===== config.mk =====
export PLATFORM = asap7
export DESIGN_NAME = audio_dac_tx
export DESIGN_NICKNAME = d
export VERILOG_FILES = /design/src/rtl/audio_dac_tx.sv
export SDC_FILE = /design/constraint.sdc
export NUM_CORES = 1
export LEC_CHECK = 0
export CAP_MARGIN = 20
export CORE_ASPECT_RATIO = 1.1
export CORE_MARGIN = 1.5
export CORE_UTILIZATION = 55
export CORNER = TC
export CTS_CLUSTER_DIAMETER = 30
export DETAILED_ROUTE_END_ITERATION = 12
export DONT_BUFFER_PORTS = 1
export GPL_ROUTABILITY_DRIVEN = 0
export PLACE_DENSITY = 0.73
export SYNTH_ARGS = -nofsm -noshare
export SYNTH_HDL_FRONTEND = slang
export SYNTH_SLANG_ARGS = --single-unit

===== constraint.sdc =====
# times in ps, capacitances in fF
create_clock -name clk -period 550 [get_ports clk]
set_input_delay 137.5 -clock clk [delete_from_list [all_inputs] [get_ports clk]]
set_output_delay 137.5 -clock clk [all_outputs]
set_load 5 [all_outputs]

===== src/rtl/audio_dac_tx.sv =====
// Serial audio transmitter: frame FIFO feeding an I2S / left-justified serialiser
// slaved to codec BCLK/LRCK, which are synchronised and sampled in the clk domain.
module audio_dac_tx #(
  parameter int unsigned WIDTH            = 16,
  parameter int unsigned FIFO_DEPTH       = 4,
  parameter int unsigned MODE             = 0,
  parameter int unsigned HOLD_ON_UNDERRUN = 1
) (
  input  logic                            clk,
  input  logic                            rst_n,
  input  logic                            in_valid,
  input  logic [WIDTH-1:0]                in_left,
  input  logic [WIDTH-1:0]                in_right,
  output logic                            in_ready,
  input  logic                            AUD_BCLK,
  input  logic                            AUD_DACLRCK,
  output logic                            AUD_DACDAT,
  output logic [$clog2(FIFO_DEPTH):0]     fifo_level,
  output logic                            underrun,
  output logic [15:0]                     underrun_count
);

  localparam int unsigned AW = $clog2(FIFO_DEPTH);
  localparam int unsigned LW = AW + 1;
  localparam int unsigned CW = $clog2(WIDTH);

  typedef enum logic [1:0] {S_IDLE, S_DELAY, S_SHIFT, S_PAD} state_t;

  logic          bclk_s1, bclk_s2, bclk_prev;
  logic          lrck_s1, lrck_s2, lrck_prev;
  logic          lrck_last;
  logic          bclk_fall, slot_start, slot_left, frame_start;
  logic          fifo_empty, push, pop;
  logic [AW-1:0] wr_ptr, rd_ptr;
  logic [2*WIDTH-1:0] mem [FIFO_DEPTH];
  logic [2*WIDTH-1:0] rd_data;
  logic [WIDTH-1:0]   new_word, shreg, right_hold, last_l, last_r;
  logic [CW-1:0]      cnt;
  state_t             state;

  // Codec clock synchronisers with one history flop each
  always_ff @(posedge clk or negedge rst_n) begin
    if (!rst_n) begin
      bclk_s1   <= 1'b0;
      bclk_s2   <= 1'b0;
      bclk_prev <= 1'b0;
      lrck_s1   <= 1'b0;
      lrck_s2   <= 1'b0;
      lrck_prev <= 1'b0;
    end else begin
      bclk_s1   <= AUD_BCLK;
      bclk_s2   <= bclk_s1;
      bclk_prev <= bclk_s2;
      lrck_s1   <= AUD_DACLRCK;
      lrck_s2   <= lrck_s1;
      lrck_prev <= lrck_s2;
    end
  end

  assign bclk_fall   = bclk_prev & ~bclk_s2;
  assign slot_start  = bclk_fall & (lrck_s2 != lrck_last);
  assign slot_left   = (MODE == 1) ? lrck_s2 : ~lrck_s2;
  assign frame_start = slot_start & slot_left;

  assign fifo_empty = (fifo_level == '0);
  assign in_ready   = (fifo_level < LW'(FIFO_DEPTH));
  assign push       = in_valid & in_ready;
  assign pop        = frame_start & ~fifo_empty;
  assign rd_data    = mem[rd_ptr];

  // Storage array carries no reset; validity is tracked by the level/pointers
  always_ff @(posedge clk) begin
    if (push) mem[wr_ptr] <= {in_left, in_right};
  end

  // Word loaded at a slot start: FIFO head, held frame on underrun, or right half of the current frame
  always_comb begin
    new_word = '0;
    if (slot_left) begin
      if (!fifo_empty)                new_word = rd_data[2*WIDTH-1:WIDTH];
      else if (HOLD_ON_UNDERRUN != 0) new_word = last_l;
    end else begin
      new_word = right_hold;
    end
  end

  always_ff @(posedge clk or negedge rst_n) begin
    if (!rst_n) begin
      wr_ptr         <= '0;
      rd_ptr         <= '0;
      fifo_level     <= '0;
      lrck_last      <= 1'b0;
      underrun       <= 1'b0;
      underrun_count <= '0;
      right_hold     <= '0;
      last_l         <= '0;
      last_r         <= '0;
    end else begin
      underrun <= 1'b0;
      if (push) wr_ptr <= wr_ptr + AW'(1);
      if (pop)  rd_ptr <= rd_ptr + AW'(1);
      fifo_level <= fifo_level + LW'(push) - LW'(pop);
      if (bclk_fall) lrck_last <= lrck_s2;
      if (frame_start) begin
        if (!fifo_empty) begin
          last_l     <= rd_data[2*WIDTH-1:WIDTH];
          last_r     <= rd_data[WIDTH-1:0];
          right_hold <= rd_data[WIDTH-1:0];
        end else begin
          underrun <= 1'b1;
          if (underrun_count != 16'hFFFF) underrun_count <= underrun_count + 16'd1;
          right_hold <= (HOLD_ON_UNDERRUN != 0) ? last_r : '0;
        end
      end
    end
  end

  // Serialiser FSM; any slot start aborts the current word
  always_ff @(posedge clk or negedge rst_n) begin
    if (!rst_n) begin
      state      <= S_IDLE;
      shreg      <= '0;
      cnt        <= '0;
      AUD_DACDAT <= 1'b0;
    end else if (bclk_fall) begin
      if (slot_start && (slot_left || state != S_IDLE)) begin
        if (MODE == 1) begin
          AUD_DACDAT <= new_word[WIDTH-1];
          shreg      <= {new_word[WIDTH-2:0], 1'b0};
          cnt        <= CW'(WIDTH - 1);
          state      <= S_SHIFT;
        end else begin
          AUD_DACDAT <= 1'b0;
          shreg      <= new_word;
          state      <= S_DELAY;
        end
      end else begin
        case (state)
          S_DELAY: begin
            AUD_DACDAT <= shreg[WIDTH-1];
            shreg      <= {shreg[WIDTH-2:0], 1'b0};
            cnt        <= CW'(WIDTH - 1);
            state      <= S_SHIFT;
          end
          S_SHIFT: begin
            if (cnt == '0) begin
              AUD_DACDAT <= 1'b0;
              state      <= S_PAD;
            end else begin
              AUD_DACDAT <= shreg[WIDTH-1];
              shreg      <= {shreg[WIDTH-2:0], 1'b0};
              cnt        <= cnt - CW'(1);
            end
          end
          default: AUD_DACDAT <= 1'b0;
        endcase
      end
    end
  end

endmodule


===== asap7_excerpts/config.mk =====
# Excerpt of asap7/config.mk
# A value set with ?= is a default, which the design's own settings replace.
export DONT_USE_CELLS          = *x1p*_ASAP7* *xp*_ASAP7*
export DONT_USE_CELLS          += SDF* ICG*
export PLACE_DENSITY ?= 0.60
export MIN_ROUTING_LAYER       ?= M2
export MIN_CLK_ROUTING_LAYER   ?= M4
export MAX_ROUTING_LAYER       ?= M7

===== asap7_excerpts/tech.lef =====
# Excerpt of asap7/lef/asap7_tech_1x_201209.lef
LAYER M1
  TYPE ROUTING ;
  DIRECTION VERTICAL ;
  PITCH 0.036 ;
  WIDTH 0.018 ;
END M1
LAYER M2
  TYPE ROUTING ;
  DIRECTION HORIZONTAL ;
  WIDTH 0.018 ;
  PITCH 0.045 0.036 ;
END M2
LAYER M3
  TYPE ROUTING ;
  DIRECTION VERTICAL ;
  PITCH 0.036 ;
  WIDTH 0.018 ;
END M3
LAYER M4
  TYPE ROUTING ;
  DIRECTION HORIZONTAL ;
  PITCH 0.048 ;
  WIDTH 0.024 ;
END M4
LAYER M5
  TYPE ROUTING ;
  DIRECTION VERTICAL ;
  PITCH 0.048 ;
  WIDTH 0.024 ;
END M5
LAYER M6
  TYPE ROUTING ;
  DIRECTION HORIZONTAL ;
  PITCH 0.064 ;
  WIDTH 0.032 ;
END M6
LAYER M7
  TYPE ROUTING ;
  DIRECTION VERTICAL ;
  PITCH 0.064 ;
  WIDTH 0.032 ;
  TYPE ROUTING ;
  DIRECTION VERTICAL ;
END M7
# Excerpt of asap7/lef/asap7sc7p5t_28_R_1x_220121a.lef
SITE asap7sc7p5t
  CLASS CORE ;
  SIZE 0.054 BY 0.270 ;
END asap7sc7p5t

===== asap7_excerpts/setRC.tcl =====
# Excerpt of asap7/setRC.tcl
# Resistance in kohm and capacitance in fF, per um of wire. Final timing uses extracted values instead.
set_layer_rc -layer M2 -resistance 4.62311E-02 -capacitance 1.84542E-01
set_layer_rc -layer M3 -resistance 3.63251E-02 -capacitance 1.53955E-01
set_layer_rc -layer M4 -resistance 2.03083E-02 -capacitance 1.89434E-01
set_layer_rc -layer M5 -resistance 1.93005E-02 -capacitance 1.71593E-01
set_layer_rc -layer M6 -resistance 1.18619E-02 -capacitance 1.76146E-01
set_layer_rc -layer M7 -resistance 1.25311E-02 -capacitance 1.47030E-01
set_wire_rc -signal -resistance 3.23151E-02 -capacitance 1.73323E-01
set_wire_rc -clock -resistance 5.13971E-02 -capacitance 1.44549E-01

===== asap7_excerpts/cells.lib =====
/* An excerpt, not the whole library; the values are those that the flow read. Cells: for some kinds
   of gate, the type with the most instances after synthesis of run 1. It also covers part of the
   worst setup path after layout of run 1. Some of that path's arcs have their delay table, with
   only the index points near the path's slews and loads. Further tables are examples, with their
   first few index points only. Units and nominal conditions, the same in each file, are given once.
   Everything else is left out. */
/* asap7/lib/NLDM/asap7sc7p5t_AO_RVT_TT_nldm_211120.lib.gz */
library (asap7sc7p5t_AO_RVT_TT_nldm_211120) {
  delay_model : table_lookup;
  capacitive_load_unit (1,ff);
  leakage_power_unit : "1pW";
  time_unit : "1ps";
  voltage_unit : "1V";
  nom_temperature : 25;
  nom_voltage : 0.7;
  operating_conditions (PVT_0P7V_25C) {
    process : 1;
    temperature : 25;
    voltage : 0.7;
  }
  cell (AO21x1_ASAP7_75t_R) {
    area : 0.08748;
    leakage_power () {
      value : 121.333;
    }
    pin (Y) {
      direction : output;
      function : "(A1 * A2) + (B)";
    }
    pin (A1) {
      direction : input;
      capacitance : 0.556025;
    }
    pin (A2) {
      direction : input;
      capacitance : 0.57002;
    }
    pin (B) {
      direction : input;
      capacitance : 0.570737;
    }
  }
}
/* asap7/lib/NLDM/asap7sc7p5t_INVBUF_RVT_TT_nldm_220122.lib.gz */
library (asap7sc7p5t_INVBUF_RVT_TT_nldm_211120) {
  lu_table_template (delay_template_7x7_x1) {
    variable_1 : input_net_transition;
    variable_2 : total_output_net_capacitance;
  }
  cell (INVx1_ASAP7_75t_R) {
    area : 0.04374;
    pin (Y) {
      direction : output;
      function : "!A";
      timing () {
        related_pin : "A";
        timing_sense : negative_unate;
        timing_type : combinational;
        cell_fall (delay_template_7x7_x1) {
          index_1 ("80, 160, 320");
          index_2 ("1.44, 2.88, 5.76, 11.52");
          values ( \
            "23.7179, 33.1966, 47.1425, 68.0362", \
            "31.2389, 44.3655, 63.7283, 92.1292", \
            "40.4989, 58.5851, 85.3283, 124.678" \
          );
        }
      }
    }
    pin (A) {
      direction : input;
      capacitance : 0.619928;
    }
  }
}
/* asap7/lib/NLDM/asap7sc7p5t_SEQ_RVT_TT_nldm_220123.lib */
library (asap7sc7p5t_SEQ_RVT_TT_nldm_220123) {
  lu_table_template (delay_template_7x7) {
    variable_1 : input_net_transition;
    variable_2 : total_output_net_capacitance;
  }
  power_lut_template (passive_power_template_7x1) {
    variable_1 : input_transition_time;
  }
  cell (DFFASRHQNx1_ASAP7_75t_R) {
    area : 0.37908;
    pin (QN) {
      direction : output;
      function : "IQN";
      timing () {
        related_pin : "CLK";
        timing_sense : non_unate;
        timing_type : rising_edge;
        cell_rise (delay_template_7x7) {
          index_1 ("10, 20");
          index_2 ("11.52, 23.04, 46.08");
          values ( \
            "105.117, 151.12, 242.151", \
            "108.496, 154.343, 245.679" \
          );
        }
      }
    }
    pin (CLK) {
      direction : input;
      capacitance : 0.462899;
    }
    pin (D) {
      direction : input;
      capacitance : 0.561679;
    }
    pin (RESETN) {
      direction : input;
      capacitance : 0.73979;
    }
    pin (SETN) {
      direction : input;
      capacitance : 1.07945;
    }
    ff (IQN,IQNN) {
      clear : "!SETN";
      clocked_on : "CLK";
      next_state : "!D";
      preset : "!RESETN";
    }
  }
  cell (DFFHQNx1_ASAP7_75t_R) {
    area : 0.2916;
    leakage_power () {
      value : 229.737;
    }
    pin (QN) {
      direction : output;
      function : "IQN";
    }
    pin (CLK) {
      direction : input;
      capacitance : 0.474736;
      internal_power () {
        when : "(!D * !QN)";
        fall_power (passive_power_template_7x1) {
          index_1 ("5, 10, 20");
          values ( \
            "0.573837, 0.570405, 0.564506" \
          );
        }
      }
    }
    pin (D) {
      direction : input;
      capacitance : 0.558822;
    }
    ff (IQN,IQNN) {
      clocked_on : "CLK";
      next_state : "!D";
    }
  }
}
/* asap7/lib/NLDM/asap7sc7p5t_SIMPLE_RVT_TT_nldm_211120.lib.gz */
library (asap7sc7p5t_SIMPLE_RVT_TT_nldm_211120) {
  cell (NOR2x1_ASAP7_75t_R) {
    area : 0.08748;
    leakage_power () {
      value : 82.0628;
    }
    pin (Y) {
      direction : output;
      function : "(!A * !B)";
    }
    pin (A) {
      direction : input;
      capacitance : 1.00136;
    }
    pin (B) {
      direction : input;
      capacitance : 1.01718;
    }
  }
}

; Word level (Yosys, flattened, before mapping)
; Memories as Yosys holds them, arrays and structs flattened.
; Cells that the tools add are included.
[op_classes]
magnitude_cmp = 1
div_mod_pow = 0
n_bitwise = 9
reduce_logical = 12
shift = 0
muxes = 17
mul = 0
n_addsub = 6
n_eq_ne = 7
[op_table]
columns = operator, n
row1 = $mux 16, 4
row2 = $pmux 16 s2, 1
row3 = $add 16x1->16 const B, 1
row4 = $ne 16x16->1 const B, 1
row5 = $reduce_and 3->1, 3
row6 = $pmux 4 s2, 1
row7 = $mux 1, 6
row8 = $ne 3x3->1 const B, 2
row9 = $and 1x1->1, 5
row10 = $add 2x1->2 const B, 2
row11 = $logic_not 4->1, 1
row12 = $mux 2, 2
row13 = $mux 4, 1
row14 = $not 1->1, 4
row15 = $pmux 2 s2, 1
row16 = $reduce_and 4->1, 1
row17 = $reduce_bool 2->1, 2
row18 = $sub 4x1->4 const B, 1
row19 = $add 3x1->3, 1
row20 = $logic_not 3->1, 1
row21 = $lt 3x3->1 const B, 1
row22 = $reduce_bool 3->1, 1
row23 = $sub 3x1->3, 1
row24 = $eq 2x1->1 const B, 1
row25 = other kinds (7), 7
[totals]
latch_bits = 0
inputBits = 37
rom_bits = 0
n_memories = 1
output_inout_bits = 22
word_cells = 70
ram_bits = 128
regBits = 85
[memory_table]
columns = memory, depth, word_bits, read_ports, rd_clocked_by_memory_dff, wr, line
row1 = mem, 4, 32, 1, 0, 1, 35  ; logic [2*WIDTH-1:0] mem [FIFO_DEPTH];

; Longest topological paths before layout
; Gate-level depths: netlist of run 1.
[logic_depth]
depth_word = 6
ltp_mapped = 9
depth_no_buf = 8

; Worst setup path before layout of run 1
; No wires, ideal clock.
[synth_timing]
path_kind = flip-flop to flip-flop
startpoint = register fifo_level[2]
endpoint = register fifo_level[2]
required_time_ps = 531.2
t_arrival_ps = 332.0
synth_period_minus_slack_ps = 350.8
path_buffers = 2
setup_ps = 18.8
path_stages_with_launch = 10
setup_slack_ps = 199.2
cell_sequence = DFFASRHQNx1 > BUFx6f > AND3x1 > OR3x1 > BUFx2 > XNOR2x2 > NOR2x1 > FAx1 > MAJx2 > INVx1
[synth_via]
elab_chain_len = 4
elab_cells_between_ends = 7
cone_classes = add/sub (2) / order compare (1) / bitwise (3) / reduce/logical (1)
[synth_lines]
columns = element, line
row1 = from (decl), 18  ; output logic [$clog2(FIFO_DEPTH):0] fifo_level,
row2 = from (signal assigned), 102  ; fifo_level <= fifo_level + LW'(push) - LW'(pop);
row3 = $lt 3x3->1 or $logic_not 3->1 (tied branches), "66, 65"
row4 = $and 1x1->1 or $not 1->1 (tied branches), -
row5 = $add 3x1->3 or $and 1x1->1 (tied branches), "102, 68"
row6 = $sub 3x1->3 *, 102
; Every way passes the cells marked *; elsewhere a longest branch is shown, timed or not.
; A chain may end at the register's enable or synchronous reset.

; Final worst setup path of run 1
[layout_timing]
startpoint = register fifo_level[2]
endpoint = output port fifo_level[2]
; No word-level cell between the ends.

; Cells and area after synthesis of run 1, for the excerpt's cell types
[synth_cells_by_type]
columns = cell_type, n, area_um2
row1 = AO21x1, 168, 14.697
row2 = NOR2x1, 147, 12.860
row3 = DFFHQNx1, 128, 37.325
row4 = DFFASRHQNx1, 85, 32.222
row5 = INVx1, 71, 3.106
row6 = types not in the excerpt (28), 396, 40.955
row7 = all cells, 995, 141.164

; Cell delays on the worst setup path of the routed design of run 1
; Loads are pin plus wire capacitance. Wire resistance can move a delay away from a plain table lookup.
[layout_launch]
path_kind = flip-flop to output port
launch_clk_at_ps = 95.1
[layout_path_arcs]
columns = cell_type, pins, edges, input_wire_delay_ps, in_slew_ps, fanout, load_cap_fF, cell_delay_ps
row1 = DFFASRHQNx1, CLK->QN, rise->rise, 0.0, 15.2, 10, 14.82, 119.3
row2 = INVx1, A->Y, rise->fall, 1.3, 145.2, 1, 5.32, 57.4
[layout_capture]
t_arrival_ps = 273.8
required_time_ps = 412.5
setup_slack_ps = 138.7

==> out/results.md, run 1 <==
## Global routing
* **total routing usage reported by global routing** 7.93%
* **total congestion overflow after global routing** 0
* **maximum number of pins on one net before global-route repair** 94
* **vias in the first global route** 7,784
* **global-route wire length before repair** 3.88 mm

## Worst setup path
* **largest fanout of any net on the critical path** 10
* **sum of buffers and inverters on the critical path** 1
* **critical path arrival** 274 ps
* **r2r setup slk** 150 ps
* **critical path, cell by cell** INVx1
* **Critical Path Max Stage Delay** 119 ps
* **Top delay family on crit path** flip-flops
* **critical setup path kind** register to primary output
* **crit end category** primary output
* **endpoint of the worst register-to-register path** shreg[15]
* **CP startpoint kind** register
* **Worst Reg-to-Reg Cells** 6
* **required arrival time at the worst endpoint** 413 ps
* **startpoint of the worst register-to-register path** lrck_s2
* **master of the slowest instance on the critical path** DFFASRHQNx1

## Clocking
* **number of clock sinks** 213
* **Num CTS Buffers** 26
* **Clk pin slew, worst setup/hold paths** 16 ps
* **cts-stage hold buffer count** 0
* **clock latency on the worst-skew pair** 97 ps
* **post-CTS sizing** 0
* **clock tree root driver cell** BUFx4
* **number of buffers on the longest clock path** 3
* **number of H-tree branching levels** 1
* **clock tree from TritonCTS** done
* **total setup buffers inserted after CTS** 0

## Cells and area
* **Layout Nets** 1,094
* **layout cell share with drive strength beyond 1** 20.0%
* **share of the core filled with cells in the final layout** 60.2%
* **Filler cells** 1,339
* **most common library cell in the layout ignoring fill and taps** AO21x1
* **diodes inserted** 0
* **area growth from synthesis to layout** 6.96%
* **highest-count cells in the layout ignoring fill and taps** 168 x AO21x1, 147 x NOR2x1, 128 x DFFHQNx1

## Logic synthesis
* **dominant cell type by area after synthesis** DFFHQNx1
* **synthesis-stage register bit count** 213
* **Mapped Avg Cell Area** 0.142 sq um
* **xor and xnor area share after synthesis** 1.78%
* **dominant combinational cell family by area after synthesis** compound AO/OA/AOI/OAI gates
* **top area cells in the synthesized netlist** DFFHQNx1 26%, DFFASRHQNx1 23%, AO21x1 10%
* **yosys warns** 1
* **summed instance area of the synthesized netlist** 141 sq um
* **synthesized-area fraction occupied by adder cells** 0.238%
* **Synth top area share** 26.4%
* **proportion of register bits with asynchronous set or reset after synthesis** 39.9%
* **simple logic cell fraction of the synthesized area** 20.6%
* **number of distinct library cells after synthesis** 33
* **Post-Synthesis Cells** 995
* **post-synthesis sequential area ratio** 49.3%
* **post-synthesis compound-gate area fraction** 22.4%
* **flip-flop cell with the highest count after synthesis** DFFHQNx1

## Timing
* **Max Fclk** 2.43 GHz
* **final critical-path required period** 411 ps
* **post-route fraction of the period consumed by the critical path** 74.8%
* **final number of hold-violating endpoints** 0
* **transition at the pin with the smallest max-transition slack** 233 ps
* **worst-case clock skew** 7.94 ps
* **final setup violation count** 0
* **Pins Over Slew Limit** 0
* **RSZ-0062 raised after global routing** false
* **setup TNS** 0 ps
* **headroom to the max-slew limit** 27.3%

## Pwr
* **share of total power in the clock network** 16.3%
* **leakage power** 108 nW
* **logic gate share of total power** 37.7%
* **cell-internal power** 1.43 mW
* **NetSw** 0.691 mW
* **sequential share of power** 46.1%
* **switching share of power** 32.6%
* **VDD IR max** 0.00457 V
* **total power density per cell area** 14,000 nW/um^2

## Hold path
* **Hold Crit Class** primary input to async pin

## Route
* **DRC marker count from the first detailed-route iteration** 298
* **ANT nets after route** 0
* **Routed WL** 2.42 mm
* **WL/cell** 2.03 um
* **overall via count from detail_route** 8,588
* **detailed-router iteration count before antenna repair** 4
* **per-cell via count in the routed design** 7.19
* **Post-route DRC** 0

## Flow run
* **Max-Cap Viols** 0

## Die
* **area enclosed by the die boundary** 362 sq um
* **initial standard-cell utilization of the core** 56.3%
* **Core Box Area** 251 sq um
* **I/O pins** 59
* **height of the die** 19.8 um
* **x dimension of the die** 18.3 um
* **count of standard-cell rows** 61

## Place
* **detailed-placement wirelength estimate** 1.59 mm
* **count of buffers from port buffering** 0

## Run status
* **run status** completed

power by group through the flow:
stage,sequential (mW),clock [mW],combinational [mW]
after floorplan,0.966,0,0.743
after global placement,0.987,0,0.790
after detailed placement,0.988,0,0.797
after CTS,0.976,0.349,0.799
after global routing,0.988,0.364,0.841
final,0.975,0.345,0.797
stage by stage:
step,instances,area [sq um],hold WS (ps),total power [mW],setup slack (ps)
floorplan,1079,145,46.6,1.71,199
global placement,1150,145,48.1,1.78,163
detailed placement,1150,145,48.0,1.79,158
CTS,1195,151,14.3,2.12,133
global route,1195,151,11.0,2.19,126
finish,1195,151,17.6,2.12,139
layout make-up:
| type | instances | area [sq um] | area share (%) |
|---|---|---|---|
| clock buffers | 40 | 5.66 | 3.75 |
| well taps | 122 | 3.56 | 2.36 |
| multi-input cells | 643 | 63.5 | 42.1 |
| tie cells | 85 | 3.72 | 2.46 |
| clock inverters | 5 | 0.248 | 0.164 |
| inverters | 73 | 3.22 | 2.13 |
| repair buffers | 14 | 1.52 | 1.00 |
| flip-flops and latches | 213 | 69.5 | 46.1 |
routing by layer:
layer	vias up	routed length [um]	global-route usage, %	share of wire, %
M5	0	91	2.13	3.8
M3	367	1180	16.2	48
M1	3368	-	-	-
M7	-	0	0	0
M2	4774	957	18.5	39
M6	0	0	0	0
M4	79	200	1.98	8.3
how the worst max path moves through the flow:
stage	from	endpoint	slack [ps]	cells after the start
3_5_place_dp	lrck_s2	shreg[15]	158	6
5_1_grt	fifo_level[2]	fifo_level[2]	126	1
4_1_cts	fifo_level[2]	fifo_level[2]	133	1
2_1_floorplan	fifo_level[2]	fifo_level[2]	199	9
6_report	fifo_level[2]	fifo_level[2]	139	1
3_3_place_gp	lrck_s2	shreg[13]	163	6
kinds of logic after synthesis:
kind of cell | count (synthesis)
buffers and inverters | 138
AOI/OAI and AO/OA | 301
xor gates and xnor gates | 15
and+or+nand+nor | 325
DFF | 213
other | 1
adders and majority gates | 2
worst register-to-register path: cells and delay by family (launching register included):
kind,cells,stage delay [ps]
AOI/OAI and AO/OA,3,158
and+or+nand+nor,1,82
DFF,1,54
buffers and inverters,2,83
sequential cells by signal, indices dropped and copies added, names as in the netlist, 2 cells and up:
register / count
cnt: 4
fifo_level: 3
last_l: 16
last_r: 16
mem: 128
rd_ptr: 2
shreg: 16
state: 2
underrun_count: 16
wr_ptr: 2
cells in the mapped netlist (all sizes together), types with 16 or more instances:
master and instances:
AND2 65, AND3 19, AO21 168, AO221 16, AOI21 35, BUF 65, DFFASRHQN 85, DFFHQN 128
INV 73, NAND2 40, NOR2 147, OA211 49, OR2 22
No activity file was read; power rests on OpenSTA's default activity.
==> run 2: changes to the inputs <==
- clock period: 550 -> 390 ps (I/O delays scaled with it)
==> out/results.md, run 2 (synthesis gave the netlist of run 1 again) <==
## Cells and area
* **Layout Nets** 1,140, +4.2%
* **area growth from synthesis to layout** 9.99%
* **layout cell share with drive strength beyond 1** 23.8%, +3.7 points
* **Filler cells** 1,306, -2.5%
* **max reg flops** 128, unchanged
* **most common library cell in the layout ignoring fill and taps** AO21x1
* **Top reg by flops** mem
* **diodes inserted** 0, unchanged
* **share of the core filled with cells in the final layout** 61.9%, +1.7 points
* **highest-count cells in the layout ignoring fill and taps** 168 x AO21x1, 147 x NOR2x1, 128 x DFFHQNx1
* **non-filler cells in the finished layout** 1,242, +3.9%

## Clocking
* **clock tree from TritonCTS** done
* **number of H-tree branching levels** 1, unchanged
* **Num CTS Buffers** 25, -3.8%
* **total setup buffers inserted after CTS** 0, unchanged
* **clock latency on the worst-skew pair** 96 ps, about the same
* **number of clock sinks** 213, unchanged
* **number of buffers on the longest clock path** 3, unchanged
* **cts-stage hold buffer count** 5, +5
* **clock tree root driver cell** BUFx4
* **Clk pin slew, worst setup/hold paths** 15 ps, about the same

## Timing
* **final number of hold-violating endpoints** 0, unchanged
* **headroom to the max-slew limit** 31.0%, +3.7 points
* **Max Fclk** 2.85 GHz
* **post-route fraction of the period consumed by the critical path** 89.9%
* **setup TNS** 0 ps, unchanged
* **transition at the pin with the smallest max-transition slack** 221 ps, -11.8 ps
* **final setup violation count** 0, unchanged
* **Pins Over Slew Limit** 0, unchanged
* **worst-case clock skew** 6.73 ps, -1.21 ps
* **RSZ-0062 raised after global routing** false
* **final critical-path required period** 351 ps

## Worst setup path
* **critical path arrival** 253 ps, -21 ps
* **CP startpoint kind** register
* **crit end category** primary output
* **required arrival time at the worst endpoint** 293 ps, -120 ps
* **largest fanout of any net on the critical path** 7, -3
* **critical setup path kind** register to primary output

## Route
* **detailed-router iteration count before antenna repair** 4, unchanged
* **per-cell via count in the routed design** 7.05, -1.9%
* **DRC marker count from the first detailed-route iteration** 230, -23%
* **WL/cell** 2.04 um, +0.66%
* **ANT nets after route** 0, unchanged
* **Post-route DRC** 0, unchanged
* **Routed WL** 2.54 mm, +4.6%
* **overall via count from detail_route** 8,752, +1.9%

## Pwr
* **total power density per cell area** 19,700 nW/um^2, +40%
* **VDD IR max** 0.00713 V, +56%
* **leakage power** 113 nW, +4.5%

## Global routing
* **total routing usage reported by global routing** 8.29%, +0.36 points
* **vias in the first global route** 8,116, +4.3%
* **maximum number of pins on one net before global-route repair** 86, -8.5%
* **total congestion overflow after global routing** 0, unchanged
* **global-route wire length before repair** 4.04 mm, +4.2%

## Die
* **initial standard-cell utilization of the core** 56.3%, unchanged
* **I/O pins** 59, unchanged
* **x dimension of the die** 18.3 um, unchanged
* **count of standard-cell rows** 61, unchanged
* **height of the die** 19.8 um, unchanged
* **Core Box Area** 251 sq um, unchanged
* **area enclosed by the die boundary** 362 sq um, unchanged

## Place
* **placed cells** 1,159, +0.78%
* **count of buffers from port buffering** 0, unchanged
* **detailed-placement wirelength estimate** 1.62 mm, +1.8%

## Hold path
* **Hold Crit Class** primary input to async pin

## Flow run
* **Max-Cap Viols** 0, unchanged

## Run status
* **run status** completed

run 2: critical path, cell delays in order, from the launching register on:
cell and delay, ps:
DFFASRHQNx1 81, BUFx3 42, INVx1 34
run 2: final timing paths:
kind                            cells past startpoint            end  slack (ps)     startpoint
max in group asynchronous                           1     last_r[11]         333          rst_n
worst min-delay path                                1      last_r[0]           3          rst_n
min in group clk                                    1      mem[3][5]           6    in_right[5]
worst max-delay path                                2  fifo_level[2]          39  fifo_level[2]
worst max register to register                      5     mem[1][14]          66  fifo_level[2]
worst min register to register                      1        bclk_s2          51        bclk_s1
run 2: layout make-up:
type	instances	area (sq um)	share of cell area (%)
flip-flops and latches	213	69.5	44.8
multi-input cells	643	63.5	40.9
clock buffers	42	6.24	4.02
repair buffers	61	5.23	3.37
tie cells	85	3.72	2.39
well taps	122	3.56	2.29
inverters	73	3.22	2.08
clock inverters	3	0.219	0.141
run 2: stage by stage:
step	cell area, sq um	setup slack [ps]	total power [mW]	hold WS, ps
finish	155	39.4	3.05	2.63
detailed placement	146	73.1	2.53	52.1
global route	155	28.7	3.16	-0.00866
CTS	153	35.8	3.06	2.40
global placement	146	73.6	2.52	52.4
floorplan	145	39.2	2.41	46.6
run 2: report_power, final:
| group | total (mW) | switching, mW | internal, mW | leakage [nW] |
|---|---|---|---|---|
| registers | 1.38 | 0.237 | 1.14 | 44.5 |
| clock network | 0.525 | 0.225 | 0.300 | 8.48 |
| logic | 1.15 | 0.531 | 0.620 | 60.0 |
run 2: per-layer routing:
metal	routed length (um)	up-vias	track usage (%)
M3	1270	382	17.5
M7	0	-	0
M1	-	3462	-
M2	992	4831	18.8
M5	74	0	1.93
M6	0	0	0
M4	202	77	2.22
==> run 3: changes to the inputs <==
- ABC_AREA: unset -> 1
==> out/results.md, run 3 <==
## Cells and area
* **Seq. cell area** 69.5 sq um, unchanged
* **highest-count cells in the layout ignoring fill and taps** 150 x AO21x1, 138 x NOR2x1, 128 x DFFHQNx1
* **diodes inserted** 0, unchanged
* **share of the core filled with cells in the final layout** 60.9%, -0.97 points
* **Layout Nets** 1,206, +5.8%
* **Filler cells** 1,386, +6.1%
* **layout cell share with drive strength beyond 1** 23.2%, -0.52 points
* **non-filler cells in the finished layout** 1,314, +5.8%
* **most common library cell in the layout ignoring fill and taps** AO21x1
* **Top reg by flops** mem
* **max reg flops** 128, unchanged
* **area growth from synthesis to layout** 9.69%
* **footprint of the multi-input gates** 67.6 sq um, +6.5%

## Timing
* **final setup violation count** 0, unchanged
* **setup TNS** 0 ps, unchanged
* **headroom to the max-slew limit** 19.4%, -12 points
* **final number of hold-violating endpoints** 0, unchanged
* **Max Fclk** 2.83 GHz, -0.70%
* **final critical-path required period** 353 ps, +2.46 ps
* **post-route fraction of the period consumed by the critical path** 90.5%, +0.63 points
* **worst-case clock skew** 8.14 ps, +1.42 ps
* **RSZ-0062 raised after global routing** false
* **final setup margin** 36.9 ps, -2.46 ps
* **Pins Over Slew Limit** 0, unchanged
* **transition at the pin with the smallest max-transition slack** 258 ps, +37.3 ps

## Die
* **I/O pins** 59, unchanged
* **height of the die** 20.1 um, +1.7%
* **x dimension of the die** 18.6 um, +1.7%
* **area enclosed by the die boundary** 374 sq um, +3.4%
* **count of standard-cell rows** 63, +3.3%
* **initial standard-cell utilization of the core** 55.6%, -0.73 points
* **Core Box Area** 265 sq um, +5.5%

## Logic synthesis
* **Post-Synthesis Cells** 1,062, +6.7%
* **post-synthesis sequential area ratio** 47.3%, -1.9 points
* **most common cell in the synthesized netlist** AO21x1
* **summed instance area of the synthesized netlist** 147 sq um, +4.1%
* **proportion of register bits with asynchronous set or reset after synthesis** 39.9%, unchanged
* **flip-flop cell with the highest count after synthesis** DFFHQNx1
* **commonest cells in the synthesized netlist** 150 x AO21x1, 138 x NOR2x1, 128 x DFFHQNx1, 116 x OA21x2, 100 x INVx1
* **Mapped Avg Cell Area** 0.138 sq um, -2.5%
* **Synth top area share** 25.4%, -1.0 points
* **dominant cell type by area after synthesis** DFFHQNx1
* **top area cells in the synthesized netlist** DFFHQNx1 25%, DFFASRHQNx1 22%, AO21x1 8.9%
* **synthesis-stage register bit count** 213, unchanged
* **yosys warns** 1, unchanged
* **number of distinct library cells after synthesis** 39, +18%

## Worst setup path
* **critical path, cell by cell** NAND2x1, INVx3, NAND2x2, NOR2x2, NAND2x2, INVx2, NAND2x1, FAx1, INVx1, MAJx2
* **master of the slowest instance on the critical path** DFFASRHQNx1
* **largest fanout of any net on the critical path** 13, +6
* **crit end category** register
* **CP startpoint kind** register
* **sum of buffers and inverters on the critical path** 3, +1
* **Critical Path Max Stage Delay** 64 ps, -17 ps
* **critical setup path kind** register to register
* **Top delay family on crit path** simple AND/OR/NAND/NOR gates
* **critical path arrival** 429 ps, +176 ps
* **required arrival time at the worst endpoint** 466 ps, +173 ps

## Global routing
* **maximum number of pins on one net before global-route repair** 86, unchanged
* **M4 GRT Util** 2.50%, +0.28 points
* **vias in the first global route** 8,067, -0.60%
* **global-route wire length before repair** 4.10 mm, +1.5%
* **total congestion overflow after global routing** 0, unchanged
* **M3 capacity usage during global routing** 16.3%, -1.2 points
* **global routing usage on M2** 19.3%, +0.54 points
* **Top Usage Layer GRT** M2
* **total routing usage reported by global routing** 8.15%, -0.14 points

## Flow run
* **Max-Cap Viols** 0, unchanged

## Clocking
* **number of buffers on the longest clock path** 3, unchanged
* **number of H-tree branching levels** 1, unchanged
* **total setup buffers inserted after CTS** 0, unchanged
* **clock tree from TritonCTS** done
* **Num CTS Buffers** 26, +4.0%
* **clock tree root driver cell** BUFx4
* **clock latency on the worst-skew pair** 98 ps, +3 ps
* **Clk pin slew, worst setup/hold paths** 16 ps, about the same
* **number of clock sinks** 213, unchanged

## Place
* **detailed-placement wirelength estimate** 1.66 mm, +2.6%
* **placed cells** 1,227, +5.9%
* **count of buffers from port buffering** 0, unchanged
* **placement-stage worst setup slack** 43.9 ps, -29.2 ps

## Route
* **Routed WL** 2.59 mm, +2.1%
* **ANT nets after route** 0, unchanged
* **DRC marker count from the first detailed-route iteration** 230, unchanged
* **overall via count from detail_route** 9,113, +4.1%
* **length of routed wiring on M2** 1.04 mm, +4.8%
* **per-cell via count in the routed design** 6.94, -1.6%
* **wire length on M3** 1.26 mm, -0.63%
* **Post-route DRC** 0, unchanged
* **WL/cell** 1.97 um, -3.5%
* **detailed-router iteration count before antenna repair** 4, unchanged
* **detailed-routed wire length on M4** 211 um, +4.5%

## Run status
* **run status** completed

## Pwr
* **VDD IR max** 0.00821 V, +15%
* **leakage power** 116 nW, +2.7%
* **total power density per cell area** 20,200 nW/um^2, +2.6%

## Hold path
* **Hold Crit Class** primary input to register

[run 3: cell count changes in the layout (fill, tap and decap cells not counted), moves of 7 or more]
cell / delta
OA21x2: +104
XOR2x2: +13
OA211x2: -48
AOI221x1: -12
AO21x1: -18
OAI21x1: +29
NOR2x1: -9
OR2x2: -22
INVx1: +30
AND2x2: -54
NAND2x1: +55
AOI22x1: +16
XNOR2x1: -7
OR3x1: -8
[run 3: routing by layer]
metal / vias to the layer above / share of wire (%)
M2: 5060 / 40
M1: 3603 / -
M3: 379 / 49
M7: - / 0
M5: 0 / 3.1
M4: 71 / 8.1
M6: 0 / 0
[run 3: worst paths after layout]
path	startpoint	to	slack [ps]	depth (start not counted)
worst min-delay path	in_right[2]	mem[3][2]	6	1
max in group asynchronous	rst_n	last_r[12]	332	1
worst min register to register	bclk_s1	bclk_s2	47	1
worst max-delay path	bclk_s2	fifo_level[2]	37	10
worst max register to register	bclk_s2	fifo_level[2]	37	10
min in group asynchronous	rst_n	AUD_DACDAT	11	1
[run 3: repair_timing]
| item | in CTS | in global routing |
|---|---|---|
| hold endpoints to repair | 87 | 84 |
| hold buffers | 5 | 34 |
| endpoints found under the setup margin | 0 | 0 |
[run 3: through the flow]
stage	cell area, sq um	hold slack (ps)	total power, mW
after CTS	159	0.538	3.25
after floorplan	151	46.6	2.59
after detailed placement	152	51.2	2.72
after global placement	152	51.7	2.71
after global routing	161	0.00284	3.36
final	161	6.44	3.25
[run 3: kinds of logic (layout without fill, tap and decap cells)]
logic type | after synthesis | count (layout) | share of synthesized area, %
compound gates | 368 | 368 | 25.8
fa+ha+maj | 2 | 2 | 0.228
xor+xnor | 16 | 16 | 1.76
flops | 213 | 213 | 47.3
simple gates | 290 | 290 | 18.3
other cells | 1 | 85 | 0.0298
buf+inv | 172 | 214 | 6.62
[run 3: power breakdown]
| group | internal [mW] | switching [mW] |
|---|---|---|
| registers | 1.15 | 0.234 |
| logic | 0.673 | 0.663 |
| clock network | 0.300 | 0.233 |
[run 3: layout make-up]
class,instances,share of cell area (%)
Multi-Input combinational cell,676,42.0
Tie cell,85,2.31
Timing Repair Buffer,58,3.18
Clock buffer,44,3.93
Sequential cell,213,43.1
Tap cell,126,2.28
Clock inverter,4,0.181
Inverter,108,3.01
[run 3: worst register-to-register path, delay by kind of cell, from the launching register on]
| kind | cells | stage delay (ps) |
|---|---|---|
| AND/OR/NAND/NOR | 5 | 144 |
| flip-flops | 1 | 64 |
| buffers and inverters | 3 | 74 |
| adder cells (fa/ha/maj) | 2 | 50 |
